## src/rtl/lime_output_port_if.sv

```systemverilog
// Valid/ready handshake bundle between the output port and its consumer.
interface lime_output_port_if #(
  parameter int WIDTH = 16
);
  logic [WIDTH-1:0] out_data;
  logic             out_valid;
  logic             out_ready;

  modport master (output out_data, output out_valid, input out_ready);
  modport slave  (input out_data, input out_valid, output out_ready);
endinterface

```

## src/rtl/lime_output_port.sv

```systemverilog
// Buffered core output port: change detector feeding a small FIFO drained over
// valid/ready, with a sticky overflow flag for values dropped while full.
module lime_output_port #(
  parameter int WIDTH = 16,
  parameter int DEPTH = 4
) (
  input  logic                     CLK,
  input  logic                     Reset,
  input  logic [WIDTH-1:0]         proc_output,
  lime_output_port_if.master       port,
  output logic [$clog2(DEPTH):0]   level,
  output logic                     overflow,
  input  logic                     clear_overflow
);
  localparam int AW = $clog2(DEPTH);
  localparam logic [AW:0] FULL_LEVEL = (AW+1)'(DEPTH);

  logic [WIDTH-1:0] mem [DEPTH];
  logic [WIDTH-1:0] last_value;
  logic [AW-1:0]    rd_ptr;
  logic [AW-1:0]    wr_ptr;
  logic             push_req;
  logic             full;
  logic             pop;
  logic             push_ok;
  logic             drop;

  always_comb begin
    push_req = (proc_output != last_value);
    full     = (level == FULL_LEVEL);
    pop      = port.out_valid && port.out_ready;
    // A pop on the same edge frees the slot, so a full FIFO can still accept.
    push_ok  = push_req && (!full || pop);
    drop     = push_req && full && !pop;
  end

  // DEPTH is a power of two, so pointers wrap naturally at their width.
  always_ff @(posedge CLK or negedge Reset) begin
    if (!Reset) begin
      last_value <= '0;
      rd_ptr     <= '0;
      wr_ptr     <= '0;
      level      <= '0;
      overflow   <= 1'b0;
    end else begin
      last_value <= proc_output;
      if (push_ok) wr_ptr <= wr_ptr + 1'b1;
      if (pop)     rd_ptr <= rd_ptr + 1'b1;
      case ({push_ok, pop})
        2'b10:   level <= level + 1'b1;
        2'b01:   level <= level - 1'b1;
        default: level <= level;
      endcase
      if (drop)                overflow <= 1'b1;
      else if (clear_overflow) overflow <= 1'b0;
    end
  end

  // Storage is deliberately left out of reset.
  always_ff @(posedge CLK) begin
    if (Reset && push_ok) mem[wr_ptr] <= proc_output;
  end

  assign port.out_data  = mem[rd_ptr];
  assign port.out_valid = (level != '0);
endmodule

```

## src/flat_wrapper.sv

```systemverilog
// flat-port wrapper written by rule: the top's interface ports become plain ports
module lime_output_port_flat 
#(
  parameter int WIDTH = 16,
  parameter int DEPTH = 4
)
  (CLK, Reset, proc_output, level, overflow, clear_overflow, port_out_data, port_out_valid, port_out_ready);
  lime_output_port_if #(.WIDTH(WIDTH)) port_i ();
  input  logic CLK;
  input  logic Reset;
  input  logic [WIDTH-1:0] proc_output;
  output logic [$clog2(DEPTH):0] level;
  output logic overflow;
  input  logic clear_overflow;
  output wire logic [$bits(port_i.out_data)-1:0] port_out_data;
  output wire logic [$bits(port_i.out_valid)-1:0] port_out_valid;
  input wire logic [$bits(port_i.out_ready)-1:0] port_out_ready;
  assign port_out_data = port_i.out_data;
  assign port_out_valid = port_i.out_valid;
  assign port_i.out_ready = port_out_ready;
  lime_output_port #(.WIDTH(WIDTH), .DEPTH(DEPTH)) u_core (.CLK(CLK), .Reset(Reset), .proc_output(proc_output), .port(port_i), .level(level), .overflow(overflow), .clear_overflow(clear_overflow));
endmodule
```

## config.mk

```make
export PLATFORM = ihp-sg13g2
export DESIGN_NAME = lime_output_port_flat
export DESIGN_NICKNAME = d
export VERILOG_FILES = /design/src/rtl/lime_output_port_if.sv /design/src/rtl/lime_output_port.sv /design/src/flat_wrapper.sv
export SDC_FILE = /design/constraint.sdc
export NUM_CORES = 1
export LEC_CHECK = 0
export BUFFER_PORTS_ARGS = -buffer_cell sg13g2_buf_1
export CAP_MARGIN = 0
export CORE_UTILIZATION = 45
export CTS_CLUSTER_SIZE = 6
export DETAILED_ROUTE_END_ITERATION = 8
export GPL_TIMING_DRIVEN = 0
export HOLD_SLACK_MARGIN = 0.05
export PLACE_DENSITY = 0.67
export SYNTH_ARGS = -nofsm -noshare
export SYNTH_HDL_FRONTEND = slang
export SYNTH_SLANG_ARGS = --single-unit
```

## constraint.sdc

```tcl
create_clock -name CLK -period 1.25 [get_ports CLK]
set_input_delay 0.125 -clock CLK [delete_from_list [all_inputs] [get_ports CLK]]
set_output_delay 0.125 -clock CLK [all_outputs]
set_load 0.005 [all_outputs]
```

==> impl.org, run 1 <==
** Clocking
- Number of CTS-inserted buffers :: 17
- TritonCTS Sinks :: between 80 and 90
- The later pin in the worst-skew pair is clocked with a latency of 0.34 ns.
- In this run the deepest clock path goes through 2 buffers.
- Clock slew seen by the registers of the worst setup and hold paths :: 0.04 ns
- The tree is rooted in a buf_4.
- The clock tree synthesis step divided the H-tree into 4 levels.
- TritonCTS built the clock tree.

** Setup path
- At the worst endpoint, the required time is 1.47 ns.
- Highest net fanout along the worst path :: 8
- Worst setup path category :: reg -> reg
- Data on the critical path arrives at its endpoint at approximately 1.7 ns.
- Tracing the worst setup path back leads to its startpoint at u_core.last_value[3].
- Startpoint of the worst-slack reg-to-reg timing path :: u_core.last_value[3]
- The worst setup path is captured at a register.
- Setup crit start kind :: register

** Floorplan
- Placeable core area :: 15100 µm²
- Site Rows :: 32
- Number of well taps :: 0
- The die is 160 µm wide.
- The initial utilization of the core area, before any placement, comes to 0.466.
- In this run the count of I/O pins placed on the die edge is 41.
- The floorplan step defined a die boundary enclosing between 20000 and 30000 µm².
- Vert. Die Dim :: approximately 160 µm

** Global route
- Entering global routing, the biggest net connects 17 pins.
- The number of global-route vias before repair was between 2000 and 3000.
- Global routing finished with a remaining overflow of 0.
- For this run, the total global-route usage over all layers was measured as 0.0684.
- First-pass GRT wire length :: around 19000 µm
- The number of antenna violations at the first check in global routing came to 0.

** Cells and area
- Commonest non-fill, non-tap cell in the layout :: dfrbpq_1
- Sequential standard cell area :: between 4000 and 5000 µm²
- Commonest cells after routing, fill and taps aside :: dfrbpq_1 (86), tiehi (64), mux2_1 (53), buf_1 (42)
- Total of fill cells in the finished design :: between 600 and 700
- Ant diodes :: 0
- Final core occ :: 0.645
- Area overhead of the layout relative to synthesis :: 38.4%
- Share of cells above drive strength 1 :: 0.189
- Net count of the finished layout :: approximately 450
- Area occupied by multi-input gates :: 2480 µm²
- Fin cells :: about 430

** Placed design
- Global placement routability congestion :: 0.468
- The number of placed instances, taps included, is 356.
- The wire-length estimate of the detail-placed layout is 7920 µm.
- Port bufs :: 40

** Timing
- Dividing the final minimum period by the clock period gives 1.15.
- Headroom to the max-slew limit came out at 0.895.
- Highest attainable clock frequency :: 694 MHz
- Setup total negative slack on the finished layout was measured at -9.75 ns.
- Max-fanout violation count :: 1
- The max-slew violation total from the final report was 0.
- Hold Fails Final Rpt :: 0
- In the post-route analysis, the smallest setup slack over all paths is -0.191 ns.
- Setup repair after global routing missed its margin :: yes
- After layout, the minimum clock period comes to 1.44 ns.
- Final-report setup violation count :: 68
- At the pin with the least slew margin, the transition time is 0.264 ns.
- On the final layout, the worst clock skew is around 0.0084 ns.

** Route
- Once detail routing completed, the nets flagged for antenna violations numbered 0.
- Number of detailed-route iterations in the first pass :: 4
- In this run, the number of DRC markers left after iteration 0 of detailed routing was 90.
- Metal3 layer wire length in the routed design :: around 5200 µm
- Across all layers, the routed design uses 2368 vias.
- Summed over all layers, the routed wires come to 12500 µm.
- Dividing the detail-routed wire length by the instance count gives about 29 µm.
- In the final routing, the length of wire on Metal2 measures ~7200 µm.
- After detailed routing, the number of vias per cell comes to between 5 and 6.
- In the routed design, unresolved DRC markers number 0.
- Max Used Layer :: Metal4
- After detailed routing, the Metal4 layer carries 88 µm of wire.

** Logic synthesis
- Leading post-synthesis cells by cell area :: dfrbpq_1 (61%), mux2_1 (14%), mux4_1 (8.7%)
- The share of synthesized area in the top cell type comes to 0.612.
- Register bit total from synthesis :: 88
- Portion of the post-synthesis area used by sequential elements :: 0.612
- Count of yosys warnings during synthesis :: 1
- Area of the mapped netlist :: around 7000 µm²
- Synthesized instance count :: 240
- Unique cell type count in the Yosys netlist :: 28
- A synthesized cell averages roughly 29 µm².
- Top cell type by total area after synthesis :: dfrbpq_1

** Pwr
- Static leakage :: ~0.43 µW
- For this design the ratio of total power to cell area is 1160 nW/µm².
- Max VDD drop :: around 11 mV

** Run
- Max-capacitance violation count :: 0

** Min path
- Critical hold path startpoint :: proc_output[5]
- The min-delay analysis places its worst path in the category in -> reg.

** Outcome
- The checks that failed: fanout limit, setup timing.
- Result of the run :: finished, violations left
==> state kept, by name, indices dropped and copies added (netlist names) <==
| register | count |
|---|---|
| u_core.overflow | 1 |
| u_core.mem | 64 |
| u_core.level | 3 |
| u_core.last_value | 16 |
| u_core.wr_ptr | 2 |
| u_core.rd_ptr | 2 |
==> layer usage <==
layer | global-route usage | up-vias
Metal4 | 0 | 0
Metal1 | - | 1287
Metal3 | 0.103 | 14
Metal2 | 0.180 | 1067
Metal5 | 0 | -
==> synthesized netlist by cell type <==
cell type,n
nor2_1,3
nand3_1,2
nor3_1,1
nor4_1,4
and3_1,1
mux4_1,16
xor2_1,17
and2_1,1
o21ai_1,2
nand2_2,1
buf_1,2
xnor2_1,5
nand2_1,2
buf_4,2
mux2_1,53
a221oi_1,1
nand2b_1,3
buf_2,3
a21oi_1,1
nand4_1,4
buf_16,2
tiehi,1
mux2_2,13
nor2b_1,3
and4_2,1
buf_8,4
inv_1,4
dfrbpq_1,88
==> stage by stage <==
stage | area [µm²] | total power [µW] | hold WS, ns | setup WS (ns)
2_1_floorplan | 7500 | 7850 | 0.157 | 0.00649
3_3_place_gp | 7790 | 8600 | 0.272 | -0.441
3_5_place_dp | 7880 | 8720 | 0.279 | -0.855
4_1_cts | 9460 | 11100 | 0.0505 | -0.214
5_1_grt | 9740 | 11900 | 0.0490 | -0.291
6_report | 9740 | 11300 | 0.0538 | -0.191
==> cell type report <==
type | count | area share
Clock buffer | 17 | 0.0402
Buffer | 10 | 0.0285
Inverter | 4 | 0.00223
Tie cell | 64 | 0.0477
Sequential cell | 88 | 0.443
Timing Repair Buffer | 108 | 0.180
Clock inverter | 8 | 0.00447
Multi-Input combinational cell | 134 | 0.254
==> where the power goes <==
group | internal [µW] | switching [µW]
clock | 985 | 727
sequential | 5420 | 448
combinational | 2610 | 1140
==> worst max-delay path: stages (launching register included) <==
cell	delay, ns
dfrbpq_1	0.20
xor2_1	0.11
nor4_1	0.15
nand4_1	0.15
buf_2	0.13
buf_2	0.09
nand4_1	0.05
buf_4	0.13
buf_8	0.09
buf_16	0.07
mux2_1	0.15
==> path summary, 6_finish.rpt <==
path	cells after the start	slack (ns)	end
hold reg to reg	2	0.31	u_core.overflow
hold / removal	2	0.05	u_core.mem[2][5]
setup reg to reg	10	-0.19	u_core.mem[3][12]
max in group asynchronous	3	0.77	u_core.level[1]
setup / recovery	10	-0.19	u_core.mem[3][12]
min in group asynchronous	2	0.18	u_core.last_value[4]
==> kinds of logic after synthesis <==
| logic type | synth area share |
|---|---|
| compound gates | 0.00593 |
| xor+xnor | 0.0453 |
| buf+inv | 0.0394 |
| flops | 0.612 |
| mux | 0.260 |
| other cells | 0.00103 |
| simple gates | 0.0361 |
==> timing repair <==
action,CTS,global route
hold endpoints to repair,28,6
gates resized for setup,63,32
hold buffers,27,4
setup endpoints to repair,85,84
setup buffers,20,6
pin swaps,5,6
No activity file was read; power rests on OpenSTA's default activity.
==> run 2, diff against run 1 <==
--- a/config.mk
+++ b/config.mk
@@ -12,7 +12,7 @@
 export DETAILED_ROUTE_END_ITERATION = 8
 export GPL_TIMING_DRIVEN = 0
 export HOLD_SLACK_MARGIN = 0.05
-export PLACE_DENSITY = 0.67
+export PLACE_DENSITY = 0.65
 export SYNTH_ARGS = -nofsm -noshare
 export SYNTH_HDL_FRONTEND = slang
 export SYNTH_SLANG_ARGS = --single-unit
==> constraint.sdc (replaced) <==
create_clock -name CLK -period 1.7 [get_ports CLK]
set_input_delay 0.17 -clock CLK [delete_from_list [all_inputs] [get_ports CLK]]
set_output_delay 0.17 -clock CLK [all_outputs]
set_load 0.005 [all_outputs]
==> impl.org, run 2 (synthesis gave the netlist of run 1 again) <==
** Cells and area
- The register with the most flip-flops in the final layout is u_core.mem.
- Commonest non-fill, non-tap cell in the layout :: dfrbpq_1
- The number of antenna diodes came to 0 (unchanged).
- The number of fillers in the final layout is 768 (+16%).
- The area growth from synthesis to layout is 23.6%.
- Commonest cells after routing, fill and taps aside :: dfrbpq_1 (88), tiehi (64), mux2_1 (53), buf_1 (44), buf_8 (22)
- The post-route cell area is 8700 µm² (-11%).
- The largest registers in the layout are u_core.mem x64, u_core.last_value x16, u_core.level x3.
- Max FFs per register :: 64 (unchanged)
- The layout cell share with drive strength beyond 1 came to 0.146 (-0.0436).
- The net count reported at finish was 412 (-7.8%).
- The filler-free cell count of the finished design came to 398 (-8.1%).

** Setup path
- Cell at the slowest stage of the critical path :: dfrbpq_1
- The worst register-to-register path begins at u_core.last_value[8].
- The longest individual stage delay on the worst path came to 0.18 ns (-0.02 ns).
- The worst setup path is of the reg -> reg kind.
- The top fanout value on the critical path was 8 (unchanged).
- Setup crit start kind :: register
- Data required time of the worst path :: 1.92 ns (+0.45 ns)
- Endpoint of the worst-slack reg-to-reg timing path :: u_core.mem[1][10]
- The worst-case register-to-register setup slack was 0.1 ns (+0.29 ns).
- The worst endpoint data arrival time was 1.82 ns (+0.16 ns).
- The depth of the worst register-to-register path came to 11 (+1).
- Cell-by-cell trace of the critical path :: xor2_1 > nor4_2 > nand4_1 > buf_2 > buf_4 > buf_2 > nand4_1 > buf_8 > buf_16 > buf_4 > mux2_1
- STA classifies the critical path endpoint as a register.

** Floorplan
- The y dimension of the die came to 160 µm (unchanged).
- The floorplan die width is 160 µm (unchanged).
- The placement row count came to 32 (unchanged).
- The die footprint is 25600 µm² (unchanged).
- I/O Pins :: 41 (unchanged)
- The core footprint is 15100 µm² (unchanged).
- Initial core utilization :: 0.466 (unchanged)
- The tap cell count came to 0 (unchanged).

** Min path
- Endpoint of the worst hold-timing path :: u_core.mem[1][4]
- The count of cells along the worst hold path was 2 (unchanged).
- Critical hold path startpoint :: proc_output[4]
- The min-delay analysis places its worst path in the category in -> reg.

** Global route
- Initial antenna violation count :: 0 (unchanged)
- Leftover overflow at the end of global routing :: 0 (unchanged)
- First-pass GRT wire length :: 17900 µm (-5.4%)
- The all-layer global routing usage came to 0.0642 (-0.00423).
- Largest net degree at the start of global routing :: 17 (unchanged)
- Via count of the first global-routing pass :: 2530 (-5.1%)

** Timing
- The final setup skew was 0.00724 ns (-0.00118 ns).
- The actual transition at the worst max-transition pin was 0.281 ns (+0.0170 ns).
- Final-report setup violation count :: 0 (-100%)
- Max-fanout violation count :: 1 (unchanged)
- The final setup slack of the worst path was 0.0972 ns (+0.288 ns).
- The shortest period the worst path allows came to 1.60 ns (+0.162 ns).
- Max Slew Vio Count :: 0 (unchanged)
- Ratio of final minimum period to clock period :: 0.943 (-0.210)
- Hold Fails Final Rpt :: 0 (unchanged)
- Max_slew headroom :: 0.888 (-0.00676)
- The worst hold slack across all endpoints came to 0.0901 ns (+0.0363 ns).
- The timing-limited maximum frequency is 624 MHz (-10%).
- Setup repair after global routing left no endpoint under its margin.

** Route
- DR DRC count :: 0 (unchanged)
- Metal3 layer wire length in the routed design :: 5240 µm (+0.73%)
- The detailed-route wire length per cell was 28.6 µm (-0.68%).
- Final Routed Wirelength :: 11400 µm (-8.7%)
- Number of detailed-route iterations in the first pass :: 4 (unchanged)
- In this run the top signal layer used is Metal4.
- The sum of routed wire segments on Metal2 came to 6090 µm (-15%).
- Vias :: 2221 (-6.2%)
- The remaining antenna violation count after routing came to 0 (unchanged).
- The Metal4 wire length came to 57 µm (-35%).
- Number of vias per cell :: 5.58 (+2.0%)
- Detailed router's first-iteration violation count :: 99 (+10%)

** Outcome
- The checks that failed: fanout limit.
- The flow ran to the end, but the final reports show violations.

** Clocking
- The total number of clock tree sinks came to 88 (unchanged).
- The maximum buffer depth of the clock tree came to 2 (unchanged).
- The clock-pin slew on the worst setup and hold paths was 0.04 ns (about the same).
- CTS tree :: done
- CTS placed an instance of buf_4 at the clock tree root.
- Clock insertion delay at the later pin of the skew report :: 0.34 ns (about the same)
- The number of CTS-inserted buffers is 17 (unchanged).
- H-tree levels :: 4 (unchanged)

** Pwr
- Max VDD drop :: 14.0 mV (+25%)
- Static leakage :: 0.461 µW (+7.1%)
- Power per cell area :: 880 nW/µm² (-24%)

** Placed design
- The instance count after placement with tap cells included was 355 (-0.28%).
- Placed standard-cell area :: 7880 µm² (about the same)
- The final weighted congestion of routability-driven global placement came to 0.464 (-0.85%).
- The worst slack at placement is -0.504 ns (+0.351 ns).
- Placed wire-length estimate :: 8100 µm (+2.3%)
- The number of I/O port buffers is 40 (unchanged).

** Run
- The number of max-cap violations is 0 (unchanged).
[run 2: cell types whose count changed in the layout (fill, tap and decap cells not counted), sizes merged]
cell	delta
buf	-21
dlygate4sd3	-14
[run 2: power by group]
| group | internal (µW) | total, µW | switching (µW) |
|---|---|---|---|
| registers | 3980 | 4310 | 333 |
| clock network | 724 | 1260 | 531 |
| logic | 1390 | 2090 | 699 |
[run 2: timing repair]
action / in CTS / in global routing
hold endpoints to repair: 17 / 0
setup buffers: 1 / 1
resized for setup: 15 / 5
setup endpoints to repair: 40 / 39
hold buffers: 17 / 0
pin swaps: 1 / 2
[run 2: worst max path at each step]
stage / end / startpoint
finish: u_core.mem[1][10] / u_core.last_value[8]
detailed placement: u_core.mem[0][0] / Reset
floorplan: u_core.mem[2][12] / proc_output[0]
global placement: u_core.mem[0][0] / Reset
CTS: port_out_data[9] / u_core.rd_ptr[0]
global route: u_core.mem[1][9] / u_core.last_value[8]
[run 2: routing by layer]
layer | global-route usage | up-vias
Metal5 | 0 | -
Metal4 | 0 | 0
Metal3 | 0.106 | 16
Metal2 | 0.156 | 1005
Metal1 | - | 1200
[run 2: cell type report]
cell class,instances,area [µm²],area share
sequential,88,4310,0.496
multi-input combinational,134,2490,0.286
timing repair buffer,71,729,0.0838
tie,64,464,0.0534
clock buffer,17,392,0.0450
buffer,12,249,0.0286
clock inverter,8,43.5,0.00501
inverter,4,21.8,0.00250
[run 2: metrics by stage]
stage / util / power (µW) / TNS [ns]
6_report: 0.576 / 7660 / 0
3_3_place_gp: 0.516 / 6320 / -0.218
3_5_place_dp: 0.522 / 6420 / -13.15
2_1_floorplan: - / 5770 / 0
5_1_grt: 0.576 / 8060 / 0
4_1_cts: 0.573 / 7730 / 0
[run 2: critical path, delay by kind of cell, from the launching register on]
family | cells | cell delay [ns]
DFF | 1 | 0.18
xor gates and xnor gates | 1 | 0.12
and+or+nand+nor | 3 | 0.40
buffers and inverters | 6 | 0.61
muxes | 1 | 0.18
==> run 3, diff against run 2 <==
--- a/config.mk
+++ b/config.mk
@@ -7,12 +7,12 @@
 export LEC_CHECK = 0
 export BUFFER_PORTS_ARGS = -buffer_cell sg13g2_buf_1
 export CAP_MARGIN = 0
-export CORE_UTILIZATION = 45
+export CORE_UTILIZATION = 55
 export CTS_CLUSTER_SIZE = 6
 export DETAILED_ROUTE_END_ITERATION = 8
 export GPL_TIMING_DRIVEN = 0
 export HOLD_SLACK_MARGIN = 0.05
-export PLACE_DENSITY = 0.65
+export PLACE_DENSITY = 0.77
 export SYNTH_ARGS = -nofsm -noshare
 export SYNTH_HDL_FRONTEND = slang
 export SYNTH_SLANG_ARGS = --single-unit
==> impl.org, run 3 (synthesis gave the netlist of run 1 again) <==
** Setup path
- The worst setup path is of the reg -> reg kind.
- Cell-by-cell trace of the critical path :: xor2_1 > nor4_2 > nand4_1 > buf_1 > nand4_1 > buf_2 > buf_8 > buf_2 > mux2_1
- Cell at the slowest stage of the critical path :: mux2_1
- Worst reg2reg setup slack :: 0.12 ns (+0.03 ns)
- Data arrival time at the worst-slack endpoint :: 1.79 ns (-0.03 ns)
- Data required time of the worst path :: 1.91 ns (about the same)
- The cell family contributing the most delay on the critical path is buffers and inverters.
- Setup crit start kind :: register
- The top fanout value on the critical path was 8 (unchanged).
- The longest individual stage delay on the worst path was 0.20 ns (+0.02 ns).
- CP endpoint kind :: register
- The count of buffering cells on the critical path with inverters included was 4 (-2).

** Global route
- The pin count of the biggest net entering global routing is 17 (unchanged).
- The remaining global-route overflow came to 0 (unchanged).
- Via count of the first global-routing pass :: 2459 (-2.8%)
- The global-route wire length before repair was 17000 µm (-5.2%).
- The all-layer global routing usage was 0.0715 (+0.00734).
- Initial antenna violation count :: 0 (unchanged)

** Pwr
- Tot Pwr :: 7600 µW (-0.79%)
- Static leakage :: 0.305 µW (-34%)
- Power per cell area :: 875 nW/µm² (-0.54%)
- The maximum resistive drop on vdd is 7.23 mV (-48%).

** Route
- Final Routed Wirelength :: 10700 µm (-5.7%)
- The Metal4 wire length came to 92 µm (+61%).
- Vias :: 2228 (+0.32%)
- The sum of routed wire segments on Metal2 came to 5990 µm (-1.7%).
- Metal3 layer wire length in the routed design :: 4660 µm (-11%)
- Routed wire per std cell :: 26.8 µm (-6.1%)
- DR DRC count :: 0 (unchanged)
- The number of detailed-route iterations in the first pass came to 4 (unchanged).
- The remaining antenna violation count after routing came to 0 (unchanged).
- Detailed router's first-iteration violation count :: 98 (-1.0%)
- Number of vias per cell :: 5.57 (-0.19%)

** Clocking
- The number of CTS-inserted buffers is 17 (unchanged).
- H-tree levels :: 4 (unchanged)
- Maximum clock insertion buffer count :: 2 (unchanged)
- The clock latency of the later-clocked register in the worst-skew pair was 0.33 ns (about the same).
- TritonCTS Sinks :: 88 (unchanged)
- Clock slew seen by the registers of the worst setup and hold paths :: 0.03 ns (about the same)
- TritonCTS built the clock tree.
- Master cell of the clock root buffer :: buf_4

** Floorplan
- The starting density of the core came to 0.569 (+0.103).
- The die footprint is 21900 µm² (-14%).
- Vert. Die Dim :: 148 µm (-7.5%)
- I/O Pins :: 41 (unchanged)
- Site Rows :: 29 (-9.4%)
- DIE WIDTH :: 148 µm (-7.5%)
- The core footprint came to 12400 µm² (-18%).
- The tap cell count was 0 (unchanged).

** Timing
- The number of endpoints failing setup at the final stage came to 0 (unchanged).
- The final setup skew was 0.00359 ns (-0.00366 ns).
- The timing-limited maximum frequency came to 635 MHz (+1.7%).
- The number of endpoints with negative hold slack in the final report came to 0 (unchanged).
- Transition at the pin with the smallest max-transition slack :: 0.240 ns (-0.0407 ns)
- Max_slew headroom :: 0.904 (+0.0162)
- Final Critical Period :: 1.58 ns (-0.0275 ns)
- Ratio of final minimum period to clock period :: 0.927 (-0.0162)
- The final setup slack of the worst path is 0.125 ns (+0.0275 ns).
- Max Slew Vio Count :: 0 (unchanged)
- Max-fanout violation count :: 1 (unchanged)

** Placed design
- Setup slack at placement :: -0.449 ns (+0.0556 ns)
- The number of I/O port buffers is 40 (unchanged).
- The half-perimeter wire length of the detailed placement result is 7960 µm (-1.7%).
- The final weighted congestion of routability-driven global placement is 0.470 (+1.3%).
- The post-place instance area was 7880 µm² (about the same).

** Cells and area
- Ant diodes :: 0 (unchanged)
- The post-route cell area was 8680 µm² (-0.25%).
- Final core occ :: 0.702 (+0.126)
- From synthesis to final layout, the design area changed by 23.2%.
- Net count of the finished layout :: 414 (+0.49%)
- Biggest registers after layout :: u_core.mem x64, u_core.last_value x16, u_core.level x3
- The top cell types in the final layout, fill and taps aside, are dfrbpq_1 (88), tiehi (64), mux2_1 (53), buf_1 (49), buf_8 (21).
- Leaving out fill and tap cells, the most frequent cell in the layout is dfrbpq_1.
- Max FFs per register :: 64 (unchanged)
- More flip-flops sit in one register than any other, and that register is u_core.mem.
- Total of fill cells in the finished design :: 496 (-35%)
- The area occupied by registers came to 4310 µm² (unchanged).
- Share of cells above drive strength 1 :: 0.133 (-0.0132)
- Area occupied by multi-input gates :: 2470 µm² (-0.87%)

** Run
- Max-capacitance violation count :: 0 (unchanged)

** Outcome
- Result of the run :: finished, violations left
- Failing checks :: fanout limit

** Min path
- Path class of the lowest-slack min-delay path :: in -> reg
==> run 3: cell count changes in the layout (fill, tap and decap cells not counted), sizes merged <==
cell	previous run	this run
buf	83	85
==> run 3: final timing paths <==
path | startpoint | endpoint | cells past startpoint
setup / recovery | u_core.last_value[9] | u_core.mem[3][12] | 9
hold / removal | port_out_ready | u_core.rd_ptr[1] | 3
setup reg to reg | u_core.last_value[9] | u_core.mem[3][12] | 9
hold reg to reg | u_core.wr_ptr[1] | u_core.wr_ptr[1] | 1
max in group asynchronous | Reset | u_core.last_value[11] | 3
min in group asynchronous | Reset | u_core.overflow | 3
==> run 3: layer usage <==
| layer | up-vias | global-route usage | part of all wire |
|---|---|---|---|
| Metal5 | - | 0 | 0 |
| Metal4 | 0 | 0 | 0.0086 |
| Metal3 | 24 | 0.111 | 0.43 |
| Metal2 | 990 | 0.183 | 0.56 |
| Metal1 | 1214 | - | - |
==> run 3: power breakdown <==
| group | switching (µW) | total, µW | internal (µW) |
|---|---|---|---|
| Combinational | 698 | 2080 | 1390 |
| Sequential | 306 | 4280 | 3980 |
| Clock | 505 | 1230 | 723 |
==> run 3: final cells by class <==
class | count | share of cell area
flip-flops and latches | 88 | 0.497
multi-input cells | 134 | 0.284
repair buffers | 72 | 0.0832
tie cells | 64 | 0.0535
clock buffers | 17 | 0.0452
plain buffers | 13 | 0.0295
clock inverters | 8 | 0.00502
inverters | 4 | 0.00251
==> run 3: worst register-to-register path, stage delays in order, from the launching register on <==
cell and delay, ns:
dfrbpq_1 0.17, xor2_1 0.10, nor4_2 0.19, nand4_1 0.19, buf_1 0.11, nand4_1 0.04
buf_2 0.16, buf_8 0.12, buf_2 0.16, mux2_1 0.20
==> run 3: timing repair <==
action,in CTS,in global routing
hold buffers,17,0
pin swaps,1,2
endpoints found under the hold margin,17,0
setup buffers,1,1
setup endpoints to repair,32,38
gates resized for setup,10,5
==> run 3: metrics by stage <==
step / hold slack, ns / instances / TNS, ns
global placement: 0.279 / 343 / -0.184
global route: 0.0718 / 400 / -0.000947
floorplan: 0.202 / 303 / 0
CTS: 0.0751 / 399 / 0
finish: 0.0908 / 400 / 0
detailed placement: 0.287 / 356 / -9.49
